[src/rtl/pwm_capture.sv]
// pwm_capture: measures an external PWM line and reports its duty (0-255)
// and its period in clock cycles. Duty is found with an 8-step restoring
// division of high time by period, one quotient bit per clock.
module pwm_capture #(
    parameter int CNT_W   = 24,
    parameter int TIMEOUT = 16777215
) (
    input  logic             CLOCK_50,
    input  logic             RESET_N,
    input  logic             PWM_IN,
    output logic [7:0]       DUTY,
    output logic [CNT_W-1:0] PERIOD,
    output logic             VALID,
    output logic             STUCK
);

    localparam logic [CNT_W-1:0] TO_VAL = CNT_W'(TIMEOUT);

    typedef enum logic [1:0] {IDLE, MEASURE, DIVIDE} state_t;

    state_t           state;
    logic             sync1, pwm_s, prev;
    logic             rise, timeout, to_seen;
    logic [CNT_W-1:0] per_cnt, high_cnt, p;
    logic [CNT_W:0]   rem, rem_sh, rem_nxt;
    logic [7:0]       q, q_nxt;
    logic [2:0]       iter;
    logic             ovf, ge;

    assign rise    = pwm_s & ~prev;
    // Fire once per stuck episode; to_seen is re-armed by the next rise.
    assign timeout = (per_cnt == TO_VAL) && !to_seen;

    // Two-flop synchronizer plus a delayed copy for edge detection.
    always_ff @(posedge CLOCK_50 or negedge RESET_N) begin
        if (!RESET_N) begin
            sync1 <= 1'b0;
            pwm_s <= 1'b0;
            prev  <= 1'b0;
        end else begin
            sync1 <= PWM_IN;
            pwm_s <= sync1;
            prev  <= pwm_s;
        end
    end

    // Period and high-time counters restart on every rise, in every state.
    always_ff @(posedge CLOCK_50 or negedge RESET_N) begin
        if (!RESET_N) begin
            per_cnt  <= '0;
            high_cnt <= '0;
            to_seen  <= 1'b0;
        end else begin
            if (rise)
                per_cnt <= CNT_W'(1);
            else if (per_cnt != TO_VAL)
                per_cnt <= per_cnt + CNT_W'(1);

            // Saturate too, so a line held high cannot wrap the counter.
            if (rise)
                high_cnt <= CNT_W'(1);
            else if (pwm_s && high_cnt != TO_VAL)
                high_cnt <= high_cnt + CNT_W'(1);

            if (rise)
                to_seen <= 1'b0;
            else if (timeout)
                to_seen <= 1'b1;
        end
    end

    // One restoring-division step: shift remainder, subtract period if it fits.
    always_comb begin
        rem_sh  = rem << 1;
        ge      = (rem_sh >= {1'b0, p});
        rem_nxt = ge ? (rem_sh - {1'b0, p}) : rem_sh;
        q_nxt   = {q[6:0], ge};
    end

    // Control FSM: arm, latch a sample, divide, publish; timeout overrides all.
    always_ff @(posedge CLOCK_50 or negedge RESET_N) begin
        if (!RESET_N) begin
            state  <= IDLE;
            p      <= '0;
            rem    <= '0;
            q      <= '0;
            iter   <= '0;
            ovf    <= 1'b0;
            DUTY   <= '0;
            PERIOD <= '0;
            VALID  <= 1'b0;
            STUCK  <= 1'b0;
        end else begin
            VALID <= 1'b0;
            if (timeout) begin
                STUCK  <= 1'b1;
                DUTY   <= pwm_s ? 8'hFF : 8'h00;
                PERIOD <= '0;
                VALID  <= 1'b1;
                state  <= IDLE;
            end else begin
                case (state)
                    IDLE: begin
                        // First rise only starts a period; nothing to report yet.
                        if (rise) state <= MEASURE;
                    end
                    MEASURE: begin
                        if (rise) begin
                            p     <= per_cnt;
                            rem   <= {1'b0, high_cnt};
                            q     <= '0;
                            iter  <= '0;
                            ovf   <= (high_cnt >= per_cnt);
                            state <= DIVIDE;
                        end
                    end
                    DIVIDE: begin
                        // Rises seen here are dropped; counters restart on their own.
                        rem  <= rem_nxt;
                        q    <= q_nxt;
                        iter <= iter + 3'd1;
                        if (iter == 3'd7) begin
                            DUTY   <= ovf ? 8'hFF : q_nxt;
                            PERIOD <= p;
                            VALID  <= 1'b1;
                            STUCK  <= 1'b0;
                            state  <= MEASURE;
                        end
                    end
                    default: state <= IDLE;
                endcase
            end
        end
    end

endmodule

[config.mk]
export PLATFORM = ihp-sg13g2
export DESIGN_NAME = pwm_capture
export DESIGN_NICKNAME = d
export VERILOG_FILES = /design/src/rtl/pwm_capture.sv
export SDC_FILE = /design/constraint.sdc
export NUM_CORES = 1
export LEC_CHECK = 0
export ABC_CLOCK_PERIOD_IN_PS = 2700
export BUFFER_PORTS_ARGS = -buffer_cell sg13g2_buf_2
export CORE_ASPECT_RATIO = 1.4
export CORE_MARGIN = 20
export CORE_UTILIZATION = 30
export CTS_BUF_LIST = sg13g2_buf_8
export DETAILED_ROUTE_END_ITERATION = 12
export HOLD_SLACK_MARGIN = 0.08
export SYNTH_ARGS = -nofsm -noshare
export SYNTH_HDL_FRONTEND = slang
export SYNTH_SLANG_ARGS = --single-unit
[constraint.sdc]
create_clock -name CLOCK_50 -period 2.7 [get_ports CLOCK_50]
set_input_delay 0.135 -clock CLOCK_50 [delete_from_list [all_inputs] [get_ports CLOCK_50]]
set_output_delay 0.135 -clock CLOCK_50 [all_outputs]
set_load 0.01 [all_outputs]
==> flow_summary.toml, run 1 <==
[finish]
nNetsFinal = 1095
antennaDiodeCount = 0
syn_to_final_growth_pct = 7.719
drive_above_1_share = 0.09610
postLayoutCoreUtil = 0.3304

[clock_network]
cts_tree = "built"
clockBufferDepth = 3
htree_levels = 5
numCtsBuffers = 49
root_buffer = "buf_8"
clock_sinks = 147
post_cts_resized = 0
clk_pin_slew_worst_paths_ps = 30
clock_latency_ps = 310

[worst_setup_path]
reg2reg_to = "rem[20]"
crit_path_end_kind = "flop"
crit_chain = "nor2b_2 -> or4_1 -> a221oi_1 -> a21o_1 -> a221oi_1 -> buf_1 -> nor2_1 -> a221oi_1 -> nor4_1 -> xnor2_1 -> mux2_1 -> nor4_1"
critPathRequiredTime_ps = 2860
reg2regPathDepth = 12
critPathMaxFanout = 6
r2r_slack_ps = 260
critPathKind = "reg -> reg"
reg2reg_from = "p[0]"
slowest_stage = "or4_1"
timing.critical_path.from_type = "flop"
cpMostUsedCell = "a221oi_1"
max_stage_delay_ps = 280
worstPathArrival_ps = 2610

[sta]
fin_crit_sh = 0.9045
fin_skew_ps = 9.156
fin_crit_ps = 2442
rsz0062_at_grt = "false"
setup_tns_ps = 0
slew_viol_final = 0
hold_viol_final = 0
max_freq_mhz = 409.5
worstMarginPinSlew_ps = 552.1
drv_fanout = 1
max-slew-margin-rel = 0.7798
setup_viol = 0

[yosys]
synth_top_area_share = 0.4621
synthTopCellsByArea = "dfrbpq_1, o21ai_1, nand2_1"
ys_seq_area_frac = 0.4621
syn_nets = 1015
synth-seq-cells = 147
synthesis.instances = 1012
synth_cell_types = 38
synth_area_um2 = 15580
yosysTopAreaCell = "dfrbpq_1"
yosys_warnings = 1
avgSynthCellArea_um2 = 15.40

[run_status]
violations = "fanout limit"
status = "complete, but fails checks"

[detailed_routing]
totalWireLength_um = 30770
detail-route-antenna-nets = 0
drt_first_iter_violations = 488
drc = 0
drtPass1Iterations = 5
wl_per_cell_um = 27.89
vias = 7276
vias_per_cell = 6.597

[run]
cap_violations = 0

[placed_design]
portBuffers = 36
dp_hpwl_um = 23200
gp_congestion = 0.4665

[floorplan]
n_tap_cell = 0
die_w_um = 232.6
core.rowCount = 70
boundaryPins = 37
dieArea_um2 = 72040
start_util = 0.3068
die_h_um = 309.7
design.core.area_um2 = 50800

[grt]
track_usage = 0.05627
grt_overflow = 0
grt_max_degree = 17
antenna_found_initial = 0
grt_pass1_wl_um = 48000
grt_pass1_vias = 7067

[power]
finalPower_mw = 7.145
power_density_nw_per_um2 = 425.6
vdd_drop_max_uv = 10050
p_leak_nw = 2197

[min_path]
hold_class = "in -> async"
-- per-stage QoR --
| stage | hold WS [ps] | instances | area [µm²] | setup WS [ps] |
|---|---|---|---|---|
| 2_1_floorplan | 167.2 | 1012 | 15580 | 732.7 |
| 3_3_place_gp | 185.3 | 1037 | 15520 | 296.1 |
| 3_5_place_dp | 185.3 | 1037 | 15520 | 204.8 |
| 4_1_cts | 94.75 | 1100 | 16770 | 176.5 |
| 5_1_grt | 91.87 | 1103 | 16790 | 38.38 |
| 6_report | 103.0 | 1103 | 16790 | 257.9 |
-- how the worst max path moves through the flow --
stage,start,endpoint,slack (ps),depth (start not counted)
floorplan,rem[0],rem[15],730,14
global placement,rem[0],rem[20],300,12
detailed placement,rem[0],rem[3],200,13
CTS,rem[0],rem[3],180,13
global route,p[0],rem[20],40,12
finish,p[0],rem[20],260,12
-- worst max-delay path: cells and delay by family, from the launching register on --
family | cells | cell delay (ps)
and+or+nand+nor | 5 | 840
AOI/OAI and AO/OA | 4 | 660
DFF | 1 | 260
muxes | 1 | 210
xor gates and xnor gates | 1 | 200
buffers and inverters | 1 | 120
-- cell families after synthesis --
family          share of synthesized area
compound gates                     0.1443
buf+inv                           0.09385
mux                               0.01630
xor+xnor                          0.06334
simple gates                       0.2201
flops                              0.4621
-- routing by layer --
layer | global-route usage | wire length (µm)
Metal5 | 0 | 0
Metal2 | 0.1560 | 17370
Metal3 | 0.07581 | 11840
Metal4 | 0.002026 | 1555
-- Yosys cell counts, drive strengths merged --
cell	instances
a21o	17
a21oi	47
a221oi	26
a22oi	32
and2	12
and3	6
and4	7
buf	97
dfrbpq	147
inv	78
mux2	14
nand2	91
nand2b	41
nand3	42
nand3b	6
nand4	20
nor2	91
nor2b	29
nor3	18
nor4	11
o21ai	96
or2	5
or3	8
or4	3
xnor2	32
xor2	36
-- sequential cells by signal, summed over array words and instances, names as in the netlist --
register and flops:
ovf 1, p 24, STUCK 1, per_cnt 24, q 7, to_seen 1
VALID 1, iter 3, DUTY 8, pwm_s 1, rem 24, state 2
PERIOD 24, prev 1, high_cnt 24, sync1 1
-- report_power, final --
| group | total (mW) | internal [mW] | switching, mW |
|---|---|---|---|
| combinational | 1.36 | 0.601 | 0.760 |
| sequential | 3.71 | 3.45 | 0.256 |
| clock | 2.08 | 1.34 | 0.735 |
-- repair_timing --
item | CTS | global route
setup buffers | 0 | 3
endpoints found under the hold margin | 1 | 0
hold buffers | 1 | 0
endpoints found under the setup margin | 0 | 9
-- cell type report --
type                       count  area (µm²)
clock buffer                  49        1156
clock inverter                13       70.76
fill                        3344       34020
inverter                      78       431.8
multi-input combinational    690        6920
sequential                   147        7201
timing repair buffer         126        1007
-- cell usage in the layout (no fill, tap or decap), types with 2 or more instances in the layout --
| cell type | synthesis | routed |
|---|---|---|
| mux2_1 | 14 | 14 |
| xnor2_1 | 32 | 32 |
| xor2_1 | 36 | 36 |
| nand3b_1 | 6 | 6 |
| nand2b_1 | 41 | 41 |
| dfrbpq_1 | 147 | 147 |
| or4_1 | 3 | 3 |
| and2_1 | 12 | 12 |
| nand2_1 | 90 | 90 |
| or3_1 | 7 | 7 |
| a21o_1 | 17 | 17 |
| a22oi_1 | 32 | 32 |
| nor4_2 | 2 | 2 |
| a21oi_2 | 2 | 2 |
| and4_1 | 6 | 6 |
| nand3_1 | 42 | 42 |
| inv_1 | 74 | 87 |
| buf_8 | 14 | 49 |
| nor2b_1 | 28 | 28 |
| buf_2 | 18 | 42 |
| nor3_1 | 18 | 18 |
| buf_1 | 56 | 82 |
| nor2_1 | 90 | 90 |
| o21ai_1 | 96 | 96 |
| and3_1 | 6 | 6 |
| a221oi_1 | 26 | 26 |
| nand4_1 | 20 | 20 |
| a21oi_1 | 45 | 45 |
| nor4_1 | 9 | 9 |
| or2_1 | 4 | 4 |
| inv_2 | 4 | 4 |
Note: power is estimated with default switching activity, not from simulation.
==> inputs of run 2 (changes only) <==
--- a/config.mk
+++ b/config.mk
@@ -13,6 +13,7 @@
 export CTS_BUF_LIST = sg13g2_buf_8
 export DETAILED_ROUTE_END_ITERATION = 12
 export HOLD_SLACK_MARGIN = 0.08
+export SETUP_SLACK_MARGIN = 0.4
 export SYNTH_ARGS = -nofsm -noshare
 export SYNTH_HDL_FRONTEND = slang
 export SYNTH_SLANG_ARGS = --single-unit
==> run 2 against run 1 <==
Effect of this change:
- the run still ends with fanout limit unresolved
- sequential cell count is the same
- global-route usage about the same
- die area stayed put
- sequential power is essentially flat
- combinational power grew 4%
- utilization grew 0.74 points
- clock skew decreased by 0.60 ps
- wire length increased by 1.7%
- register-to-register slack improved by 130 ps
- non-clock buffer count increased by 31
- via count rose by 2.7%
- setup slack improved by 130 ps
- critical path type unchanged
==> flow_summary.toml, run 2 (synthesized netlist as in run 1, its figures left out) <==
[run_status]
status = "complete, but fails checks"
violations = "fanout limit"

[finish]
antennaDiodeCount = 0
final_area_um2 = 17160
multi_input_area_um2 = 7004
fillers = 3321
fin_cells = 1134
syn_to_final_growth_pct = 10.13
mostFrequentLayoutCell = "dfrbpq_1"
nNetsFinal = 1126
final_cell_mix = "dfrbpq_1, buf_1, o21ai_1"
ff_latch_area_um2 = 7212
drive_above_1_share = 0.1235

[power]
power_density_nw_per_um2 = 420.1
finalPower_mw = 7.210
vdd_drop_max_uv = 9447
p_leak_nw = 2179

[floorplan]
dieArea_um2 = 72040
core.rowCount = 70
boundaryPins = 37
die_w_um = 232.6
n_tap_cell = 0
die_h_um = 309.7
start_util = 0.3068
design.core.area_um2 = 50800

[detailed_routing]
totalWireLength_um = 31310
drc = 0
vias_per_cell = 6.586
drt_first_iter_violations = 522
drtPass1Iterations = 5
detail-route-antenna-nets = 0
vias = 7469
wl_per_cell_um = 27.61

[worst_setup_path]
critPathKind = "reg -> reg"
cp.depth = 24
critPathBufInv = 18
reg2regPathDepth = 24
critPathRequiredTime_ps = 2860
max_stage_delay_ps = 260
cp_top_family = "buffers and inverters"
r2r_slack_ps = 390
worstPathArrival_ps = 2480
slowest_stage = "dfrbpq_1"
reg2reg_from = "per_cnt[7]"
crit_end = "per_cnt[9]"
crit_path_end_kind = "flop"
timing.critical_path.from_type = "flop"
critPathLaunch = "per_cnt[7]"
crit_chain = "nand4_1 -> buf_1 -> buf_1 -> buf_1 -> buf_1 -> buf_1 -> buf_1 -> buf_1 -> buf_1 -> buf_1 -> buf_1 -> buf_1 -> buf_1 -> buf_1 -> buf_1 -> buf_1 -> buf_1 -> buf_1 -> buf_1 -> nor2_1 -> and2_1 -> nand2_1 -> xor2_1 -> nor2_1"
reg2reg_to = "per_cnt[9]"
cpMostUsedCell = "buf_1"
critPathMaxFanout = 5

[clock_network]
clk_pin_slew_worst_paths_ps = 30
root_buffer = "buf_8"
numCtsBuffers = 49
clock_sinks = 147
htree_levels = 5
clockBufferDepth = 3
cts_tree = "built"
clock_latency_ps = 310

[grt]
grt_pass1_wl_um = 48140
grt_max_degree = 17
grt_pass1_vias = 7077
track_usage = 0.05638
grt_overflow = 0
antenna_found_initial = 0

[sta]
fin_crit_ps = 2314
setup_tns_ps = 0
fin_crit_sh = 0.8571
worstMarginPinSlew_ps = 598.0
hold_viol_final = 0
setup_viol = 0
slew_viol_final = 0
max-slew-margin-rel = 0.7615
max_freq_mhz = 432.1
rsz0062_at_grt = "true"
drv_fanout = 1
fin_skew_ps = 8.551
hold-worst-slack_ps = 104.9

[min_path]
hold_class = "in -> async"

[placed_design]
place_area_um2 = 15520
dp.cells = 1037
dp_hpwl_um = 23200
portBuffers = 36
gp_congestion = 0.4665

[run]
cap_violations = 0
run 2: cell count changes in the layout (fill, tap and decap cells not counted), sizes merged:
| cell | change |
|---|---|
| buf | +31 |
run 2: power by group:
part,switching [mW],internal [mW],total [mW]
Combinational,0.786,0.633,1.42
Sequential,0.258,3.46,3.72
Clock,0.731,1.34,2.07
Total,1.78,5.43,7.21
run 2: worst min path at each step:
stage	endpoint	slack (ps)	cells past startpoint
floorplan	sync1	170	0
global placement	pwm_s	190	0
detailed placement	pwm_s	190	0
CTS	per_cnt[10]	90	1
global route	per_cnt[10]	90	1
finish	per_cnt[10]	100	1
run 2: through the flow:
step,util,setup slack (ps)
6_report,0.3378,385.8
5_1_grt,0.3378,211.1
4_1_cts,0.3314,411.2
3_5_place_dp,0.3055,204.8
3_3_place_gp,0.3055,296.1
2_1_floorplan,-,732.7
run 2: per-layer routing:
| metal | track usage | wire [µm] |
|---|---|---|
| Metal5 | 0 | 0 |
| Metal4 | 0.002026 | 1853 |
| Metal3 | 0.07590 | 11990 |
| Metal2 | 0.1564 | 17460 |
run 2: repair_timing:
action                                 in CTS  in global routing
setup buffers                               5                 29
setup endpoints to repair                  22                 58
endpoints found under the hold margin       1                  0
gates resized for setup                     7                 30
hold buffers                                1                  0
pin swaps                                   8                 15
run 2: layout make-up:
class / instances / share of cell area
sequential: 147 / 0.4202
multi-input combinational: 690 / 0.4081
timing repair buffer: 157 / 0.07506
clock buffer: 49 / 0.06734
inverter: 78 / 0.02516
clock inverter: 13 / 0.004123
run 2: worst reg2reg max path: cells and delay by family, from the launching register on:
kind | cells | stage delay, ps
xor gates and xnor gates | 1 | 110
DFF | 1 | 260
and+or+nand+nor | 5 | 580
buffers and inverters | 18 | 1220
